File: src/rtl/i2c_pkg.sv
// Shared definitions for the I2C subordinate interface.
package i2c_pkg;

    // Bus state as seen by the SCL-domain bit counter.
    typedef enum logic {
        IDLE   = 1'b0,
        ACTIVE = 1'b1
    } cc_state_t;

    // One frame is 8 data bits followed by the ACK slot.
    localparam int I2C_FRAME_LEN = 9;
    localparam int I2C_CNT_W     = 4;

endpackage : i2c_pkg

File: src/rtl/clock_count.sv
// SCL-domain bit counter for the I2C subordinate interface.
//
//   state  | meaning
//   -------+-----------------------------------------------------------
//   IDLE   | no transfer in progress, count held at 0
//   ACTIVE | counting bits of the current frame, 0..FRAME_LEN-1
//
// count=0 is the MSB of the data byte, count=FRAME_LEN-1 is the ACK slot.
// START (including repeated START, i.e. start and stop together) restarts
// the frame; STOP returns to IDLE. Both strobes are level-sampled on the
// rising edge of scl, so holding either one keeps count at 0.
module clock_count
    import i2c_pkg::*;
#(
    parameter int FRAME_LEN = I2C_FRAME_LEN,
    parameter int CNT_W     = I2C_CNT_W
) (
    input  logic             scl,
    input  logic             rst,
    input  logic             start,
    input  logic             stop,
    output logic [CNT_W-1:0] count
);

    localparam logic [CNT_W-1:0] LAST_BIT = CNT_W'(FRAME_LEN - 1);

    cc_state_t        state_q, state_d;
    logic [CNT_W-1:0] count_q, count_d;

    // Next-state and next-count: start beats stop beats normal counting.
    always_comb begin
        state_d = state_q;
        count_d = count_q;
        if (start) begin
            state_d = ACTIVE;
            count_d = '0;
        end else if (stop) begin
            state_d = IDLE;
            count_d = '0;
        end else if (state_q == ACTIVE) begin
            count_d = (count_q == LAST_BIT) ? '0 : count_q + 1'b1;
        end else begin
            count_d = '0;
        end
    end

    // State and count registers with synchronous reset taking priority.
    always_ff @(posedge scl) begin
        if (rst) begin
            state_q <= IDLE;
            count_q <= '0;
        end else begin
            state_q <= state_d;
            count_q <= count_d;
        end
    end

    assign count = count_q;

    // The wrap compare is exact, so count never exceeds the ACK slot and
    // IDLE always presents bit 0.
    a_count_in_range : assert property (@(posedge scl) disable iff (rst)
        count_q <= LAST_BIT);
    a_idle_zero : assert property (@(posedge scl) disable iff (rst)
        (state_q == IDLE) |-> (count_q == '0));

endmodule : clock_count

File: config.mk
export PLATFORM = asap7
export DESIGN_NAME = clock_count
export DESIGN_NICKNAME = d
export VERILOG_FILES = /design/src/rtl/i2c_pkg.sv /design/src/rtl/clock_count.sv
export SDC_FILE = /design/constraint.sdc
export NUM_CORES = 1
export LEC_CHECK = 0
export ABC_AREA = 0
export BUFFER_PORTS_ARGS = -buffer_cell BUFx2_ASAP7_75t_R
export CORE_AREA = 2 2 6.1 6.3
export CORNER = TC
export CTS_CLUSTER_DIAMETER = 10
export DETAILED_ROUTE_END_ITERATION = 8
export DIE_AREA = 0 0 8.1 8.3
export PLACE_DENSITY_LB_ADDON = 0.15
export SYNTH_ARGS = -nofsm -noshare
export SYNTH_HDL_FRONTEND = slang
export SYNTH_SLANG_ARGS = --single-unit
File: constraint.sdc
# times in ps, capacitances in fF
create_clock -name scl -period 150 [get_ports scl]
set_input_delay 30 -clock scl [delete_from_list [all_inputs] [get_ports scl]]
set_output_delay 30 -clock scl [all_outputs]
set_load 1 [all_outputs]
==> results.toml, run 1 <==
[run_status]
status = "finished, violations left"
violations = "setup timing"

[synthesis]
syn_nets = 30
syn-instance-count = 26
yosys.area.top_type = "DFFHQNx1"
synth_comb_area_leader = "simple AND/OR/NAND/NOR gates"
synth_compound_area_frac = 0.146
synth_top_area_frac = 0.457
synth_warnings = 1
netlist-cell-type-count = 12
synth.avg_cell_area_um2 = 0.123
yosysSeqAreaShare = 0.457
synthXorXnorAreaFrac = 0.0502
syn_area_um2 = 3.19
ys_ff_latch = 5
synth-adder-area-share = 0
synth_simple_gate_area_frac = 0.215
ys_top_cells_by_area = "DFFHQNx1, AO21x1, INVx2"

[drt]
dr.pass1.iters = 1
drc_errors = 0
vias = 301
wirelength_um = 83
drt_iter0_drc = 0
wl_per_cell_um = 1.12
drtAntennaViolNets = 0
vias_per_cell = 4.07

[sta]
hold_viol_final = 0
period_minus_slack_ps = 166
drv_slew = 0
finalSetupViolations = 6
slew-limit-headroom = 0.872
rsz0062_at_grt = "yes"
clock_skew_ps = 2.02
max_freq_mhz = 6030
min_period_over_period = 1.11
setup_slack_ps = -15.8
worst_slew_pin_slew_ps = 40.8

[final_layout]
fin_area_um2 = 5.54
layoutNonFillerInstCount = 74
nNetsFinal = 49
n_antenna_cell = 0
synthToLayoutAreaGrowth_pct = 73.5
drive_above_1_share = 0.636

[placement]
place_inst = 63
hpwl_um = 60.8
place_congestion = 0.466
dpl_cell_area_um2 = 4.58
portBuffers = 7

[clock_tree]
htreeDepth = 1
cts.clk_slew.worst_paths_ps = 13
cts_buffers = 3
cts_tree = "done"
clock_sinks = 5
clk_latency_ps = 36
clockBufferDepth = 2
holdBufCountCts = 0
cts_root_buf = "BUFx2"

[power_and_ir_drop]
power_density_mw_per_mm2 = 16100
power_leakage_nw = 5.81
ir_drop_v = 0.00319
p_total_uw = 89.0

[worst_setup_path]
critPathBufInv = 1
slowest_stage = "DFFHQNx1"
critPathKind = "register to register"
path_max_fanout = 4
crit_path_end_kind = "register"
path_cells = "BUFx3 -> NAND2x1 -> AO21x1 -> AND4x2"
crit_family = "flip-flops"
start_kind = "register"
arrival_ps = 191
critPathRequiredTime_ps = 175
cp_slowest_stage_delay_ps = 58

[global_routing]
grt_pass1_vias = 319
grt_overflow = 0
track_usage = 0.0173
grt_first_pass_wirelength_um = 135
grt_max_degree = 6

[floorplanning]
start_util = 0.197
core_um2 = 16.2
row_count = 15
fp.dieH_um = 8.30
die_w_um = 8.10
io_pins = 8
fp.dieArea_um2 = 67.2

[flow_run]
max_cap_viol_count = 0

[min_path]
hold_path_class = "input port to register"
==> layout by cell type (no fill, tap or decap), drive strengths merged <==
master / n
OR4: 1
XOR2: 1
AND2: 1
AND3: 1
INV: 8
NAND2: 1
AO21: 4
BUF: 18
DFFHQN: 5
AND4: 2
OR3: 1
OA211: 1
==> path summary, 6_finish.rpt <==
path	startpoint	slack (ps)	depth (start not counted)	endpoint
worst min-delay path	start	17	2	state_q
worst min register to register	state_q	79	3	count[2]
worst max register to register	count[1]	-16	4	count[3]
worst max-delay path	count[1]	-16	4	count[3]
==> metrics by stage <==
stage	setup slack, ps	TNS [ps]	util	hold WS, ps
after floorplan	-6.47	-6.47	-	38.2
after global placement	-11.0	-11.0	0.283	56.7
after detailed placement	-12.4	-13.4	0.283	56.7
after CTS	-15.2	-49.0	0.337	15.9
after global routing	-19.3	-76.2	0.342	15.6
final	-15.8	-47.0	0.342	16.9
==> metal layers <==
layer,part of all wire,wire (um),track usage,vias to the layer above
M1,-,-,-,119
M7,0,0,0,-
M3,0.53,44,0.0362,17
M2,0.25,21,0.0197,154
M6,0,0,0,0
M4,0.072,6,0.0180,11
M5,0.12,10,0.0124,0
==> worst register-to-register path, stage delays in order (launching register included) <==
cell and delay [ps]:
DFFHQNx1 58, BUFx3 29, NAND2x1 15, AO21x1 21
AND4x2 33
==> cell type report <==
cell class | instances | area (um^2)
fill | 96 | 10.6
sequential | 5 | 1.46
multi-input combinational | 13 | 1.31
timing repair buffer | 14 | 1.18
tap | 30 | 0.875
inverter | 8 | 0.423
clock buffer | 4 | 0.292
==> cell usage after synthesis <==
| library cell | count |
|---|---|
| OA211x2 | 1 |
| INVx1 | 3 |
| NAND2x1 | 1 |
| DFFHQNx1 | 5 |
| AO21x1 | 4 |
| XOR2x2 | 1 |
| AND3x1 | 1 |
| OR4x1 | 1 |
| OR3x1 | 1 |
| AND4x2 | 2 |
| AND2x2 | 1 |
| INVx2 | 5 |
==> registers in the layout, summed over array words and instances, names as in the netlist <==
register,count
count,4
state_q,1
==> cells by family (layout without fill, tap and decap cells) <==
group,after synthesis,in the layout
buffers and inverters,8,26
AND/OR/NAND/NOR,7,7
AO/OA/AOI/OAI,5,5
flip-flops,5,5
XOR/XNOR,1,1
==> timing repair <==
item,in CTS,in global routing
endpoints found under the hold margin,0,0
resized for setup,4,0
pin swaps,0,2
setup endpoints to repair,5,7
setup buffers,6,1
==> report_power, final <==
part           switching, mW  internal [mW]  leakage [nW]
sequential          0.000278         0.0405          1.10
combinational        0.00200        0.00278          4.44
clock                 0.0168         0.0267         0.273
total                 0.0190         0.0699          5.81
(Power assumes the default switching activity.)
==> run 2, diff against run 1 <==
--- a/config.mk
+++ b/config.mk
@@ -6,7 +6,7 @@
 export NUM_CORES = 1
 export LEC_CHECK = 0
 export ABC_AREA = 0
-export BUFFER_PORTS_ARGS = -buffer_cell BUFx2_ASAP7_75t_R
+export BUFFER_PORTS_ARGS = -buffer_cell BUFx4_ASAP7_75t_R
 export CORE_AREA = 2 2 6.1 6.3
 export CORNER = TC
 export CTS_CLUSTER_DIAMETER = 10
==> run 2 against run 1 <==
Net effect:
- the run still ends with setup timing unresolved
- fmax is 2.3% higher
- largest cell class unchanged
- first-iteration DRC count rose by 6
- flip-flop and latch count is the same
- highest routed layer unchanged
- global-route usage decreased by 0.10 points
- sequential share of layout area shrank 0.81 points
- sequential power about the same
- clock-buffer cell count did not move
- clock skew is 0.64 ps lower
- design area is 3.2% higher
- via count is 5.6% lower
==> results.toml, run 2 (same netlist as run 1, synthesis figures left out) <==
[sta]
finalSetupViolations = 5
hold_viol_final = 0
slew-limit-headroom = 0.903
period_minus_slack_ps = 162
max_freq_mhz = 6170
clock_skew_ps = 1.38
min_period_over_period = 1.08
worst_slew_pin_slew_ps = 31.2
hold_slack_ps = 25.0
rsz0062_at_grt = "yes"
drv_slew = 0
setup_slack_ps = -12.2

[global_routing]
grt_use_m2 = 0.0155
grt_first_pass_wirelength_um = 127
gr-max-usage-layer = "M3"
grt_pass1_vias = 332
track_usage = 0.0163
grt_max_degree = 6
m4_usage = 0.0168
grt_overflow = 0
m3_usage = 0.0390

[clock_tree]
htreeDepth = 1
clock_sinks = 5
cts.clk_slew.worst_paths_ps = 12
clk_latency_ps = 35
cts_buffers = 3
cts_root_buf = "BUFx2"
clockBufferDepth = 2
holdBufCountCts = 0
cts_tree = "done"

[worst_setup_path]
r2r_start = "count[1]"
r2r_setup_slack_ps = -12
r2r_cells = 4
regToRegEndpoint = "count[3]"
start_kind = "register"
crit_path_end_kind = "register"
critPathKind = "register to register"
critPathRequiredTime_ps = 175
path_max_fanout = 4
arrival_ps = 187

[drt]
wl_per_cell_um = 1.08
drt_iter0_drc = 6
wirelength_um = 78
vias_per_cell = 3.94
drtAntennaViolNets = 0
vias = 284
drc_errors = 0
dr.pass1.iters = 2

[floorplanning]
fp.dieH_um = 8.30
core_um2 = 16.2
row_count = 15
die_w_um = 8.10
start_util = 0.197
io_pins = 8
fp.dieArea_um2 = 67.2

[min_path]
holdPathStages = 2
min_from = "start"
whs_endpoint = "state_q"
hold_path_class = "input port to register"

[final_layout]
layout_common_cells = "INVx2, DFFHQNx1, BUFx3"
nNetsFinal = 47
fillerInstances = 93
n_antenna_cell = 0
fin_area_um2 = 5.72
drive_above_1_share = 0.643
largest_register_ffs = 4
synthToLayoutAreaGrowth_pct = 79.0
seq_area_um2 = 1.46
final_util = 0.353
multi_input_area_um2 = 1.37

[flow_run]
max_cap_viol_count = 0

[placement]
hpwl_um = 59.4
dpl_cell_area_um2 = 4.78
portBuffers = 7
place_congestion = 0.475

[run_status]
status = "finished, violations left"
violations = "setup timing"

[power_and_ir_drop]
power_leakage_nw = 6.32
ir_drop_v = 0.00442
power_density_mw_per_mm2 = 15600
## run 2: cell count changes in the layout (fill, tap and decap cells not counted), sizes merged
| cell | before | now |
|---|---|---|
| BUF | 18 | 16 |
## run 2: worst max path at each step
stage | start | endpoint | slack, ps | depth (start not counted)
finish | count[1] | count[3] | -12 | 4
global route | count[1] | count[3] | -16 | 4
CTS | count[1] | count[3] | -12 | 4
detailed placement | count[1] | count[3] | -12 | 3
global placement | rst | count[3] | -9 | 4
floorplan | count[1] | count[3] | -6 | 3
## run 2: through the flow
step	TNS, ps	std cells	power (mW)	setup WS, ps
2_1_floorplan	-6.47	26	0.0441	-6.47
3_3_place_gp	-13.3	63	0.0468	-9.38
3_5_place_dp	-18.5	63	0.0469	-12.1
4_1_cts	-39.5	72	0.0900	-11.6
5_1_grt	-64.0	72	0.0927	-15.9
6_report	-39.1	72	0.0893	-12.2
## run 2: layout make-up
cell class	instances	area share
Clock buffer	4	0.0510
Tap cell	30	0.153
Multi-Input combinational cell	13	0.240
Timing Repair Buffer	12	0.227
Sequential cell	5	0.255
Inverter	8	0.0740
## run 2: repair_timing
action | 4_1_cts | 5_1_grt
setup buffers | 5 | 0
gates resized for setup | 7 | 1
setup endpoints to repair | 5 | 6
pin swaps | 0 | 1
## run 2: power by group
group	switching, mW	internal [mW]	total [mW]	leakage (nW)
Clock	0.0161	0.0267	0.0428	0.273
Combinational	0.00207	0.00371	0.00579	4.94
Sequential	0.000272	0.0405	0.0407	1.10
## run 2: worst max-delay path, stage by stage, from the launching register on
cell      delay [ps]
DFFHQNx1          57
BUFx3             29
NAND2x2           13
AO21x1            19
AND4x2            33
## run 2: routing by layer
metal,wire length (um),up-vias
M7,0,-
M6,0,0
M5,8,0
M4,4,9
M3,47,12
M2,17,148
M1,-,115
==> run 3, diff against run 2 <==
--- a/config.mk
+++ b/config.mk
@@ -7,12 +7,14 @@
 export LEC_CHECK = 0
 export ABC_AREA = 0
 export BUFFER_PORTS_ARGS = -buffer_cell BUFx4_ASAP7_75t_R
+export CAP_MARGIN = 20
 export CORE_AREA = 2 2 6.1 6.3
 export CORNER = TC
 export CTS_CLUSTER_DIAMETER = 10
 export DETAILED_ROUTE_END_ITERATION = 8
 export DIE_AREA = 0 0 8.1 8.3
 export PLACE_DENSITY_LB_ADDON = 0.15
+export SETUP_SLACK_MARGIN = 15.0
 export SYNTH_ARGS = -nofsm -noshare
 export SYNTH_HDL_FRONTEND = slang
 export SYNTH_SLANG_ARGS = --single-unit
==> run 3 against run 2 <==
Net effect:
- the flow still finishes with violations (setup timing)
- flip-flop and latch count is the same
- total power is 0.91% higher
- critical path depth unchanged
- worst setup slack got worse by 0.83 ps
- via count decreased by 2.5%
- first-iteration DRC count decreased by 67%
- combinational power grew 6.2%
- utilization increased by 2.0 points
- worst hold slack worse by 0.72 ps
- largest cell class is now buffers
- highest routed layer unchanged
==> results.toml, run 3 (same netlist as run 1, synthesis figures left out) <==
[run_status]
status = "finished, violations left"
violations = "setup timing"

[sta]
min_period_over_period = 1.09
clock_skew_ps = 1.77
worst_slew_pin_slew_ps = 31.9
max_freq_mhz = 6140
hold_viol_final = 0
drv_slew = 0
finalSetupViolations = 6
slew-limit-headroom = 0.900
setup_slack_ps = -13.0
rsz0062_at_grt = "yes"
period_minus_slack_ps = 163

[clock_tree]
cts_tree = "done"
htreeDepth = 1
cts_buffers = 3
clock_sinks = 5
cts_root_buf = "BUFx2"
clockBufferDepth = 2
holdBufCountCts = 0
clk_latency_ps = 36
cts.clk_slew.worst_paths_ps = 13

[global_routing]
grt_overflow = 0
grt_pass1_vias = 301
track_usage = 0.0168
grt_max_degree = 6
grt_first_pass_wirelength_um = 132

[final_layout]
nNetsFinal = 50
synthToLayoutAreaGrowth_pct = 89.0
seq_area_um2 = 1.46
fin_area_um2 = 6.04
largest_register_ffs = 4
layout_common_cells = "BUFx3, INVx2, DFFHQNx1"
drive_above_1_share = 0.667
fillerInstances = 96
n_antenna_cell = 0
layout_commonest_cell = "BUFx3"
multi_input_area_um2 = 1.37

[worst_setup_path]
r2r_setup_slack_ps = -13
arrival_ps = 186
crit_path_end_kind = "register"
critPathKind = "register to register"
regToRegEndpoint = "count[3]"
start_kind = "register"
r2r_cells = 4
critPathRequiredTime_ps = 173
r2r_start = "count[1]"
path_max_fanout = 4

[floorplanning]
row_count = 15
die_w_um = 8.10
core_um2 = 16.2
fp.dieArea_um2 = 67.2
start_util = 0.197
io_pins = 8
fp.dieH_um = 8.30

[power_and_ir_drop]
power_density_mw_per_mm2 = 14900
ir_drop_v = 0.00331
power_leakage_nw = 7.11

[placement]
hpwl_um = 63.3
portBuffers = 7
pre_cts_ws_ps = -10.8
place_congestion = 0.476
dpl_cell_area_um2 = 4.87

[drt]
vias = 277
drtAntennaViolNets = 0
vias_per_cell = 3.69
wl_per_cell_um = 1.07
drc_errors = 0
wirelength_um = 80
dr.pass1.iters = 2
drt_iter0_drc = 2

[min_path]
hold_path_class = "input port to register"
holdPathStages = 2
whs_endpoint = "state_q"
min_from = "start"

[flow_run]
max_cap_viol_count = 0
-- run 3: worst max path at each step --
stage,cells after the start,slack [ps],startpoint,end
floorplan,3,-6,count[1],count[3]
global placement,3,-10,count[1],count[3]
detailed placement,3,-11,count[1],count[3]
CTS,4,-13,count[1],count[3]
global route,4,-18,count[1],count[3]
finish,4,-13,count[1],count[3]
-- run 3: cell type report --
cell class                      count  share of cell area
Timing Repair Buffer               15               0.268
Sequential cell                     5               0.242
Multi-Input combinational cell     13               0.227
Tap cell                           30               0.145
Inverter                            8              0.0700
Clock buffer                        4              0.0483
-- run 3: metrics by stage --
step	instances	TNS, ps	util	total power [mW]	hold slack, ps
after floorplan	26	-6.23	-	0.0441	38.2
after global placement	64	-14.0	0.301	0.0470	63.6
after detailed placement	64	-16.3	0.301	0.0472	63.9
after CTS	74	-40.6	0.360	0.0905	24.2
after global routing	75	-71.0	0.373	0.0929	23.3
final	75	-43.1	0.373	0.0901	24.3
-- run 3: what timing repair did --
item                                    CTS  global route
setup buffers                             6             1
hold endpoints to repair                  0             0
pin swaps                                 1             2
endpoints found under the setup margin    8             8
gates resized for setup                   7             2
-- run 3: critical path, stage by stage (launching register included) --
cell and delay [ps]:
DFFHQNx1 58, BUFx3 29, NAND2x2 12, AO21x1 18, AND4x2 33
-- run 3: metal layers --
metal	track usage	vias to the layer above	routed length, um
M4	0.0132	9	4
M2	0.0212	133	20
M1	-	121	-
M6	0	0	0
M5	0.0137	0	11
M7	0	-	0
M3	0.0353	14	42
-- run 3: power by group --
part	switching, mW	internal (mW)
Combinational	0.00212	0.00402
Clock	0.0165	0.0267
Sequential	0.000275	0.0404
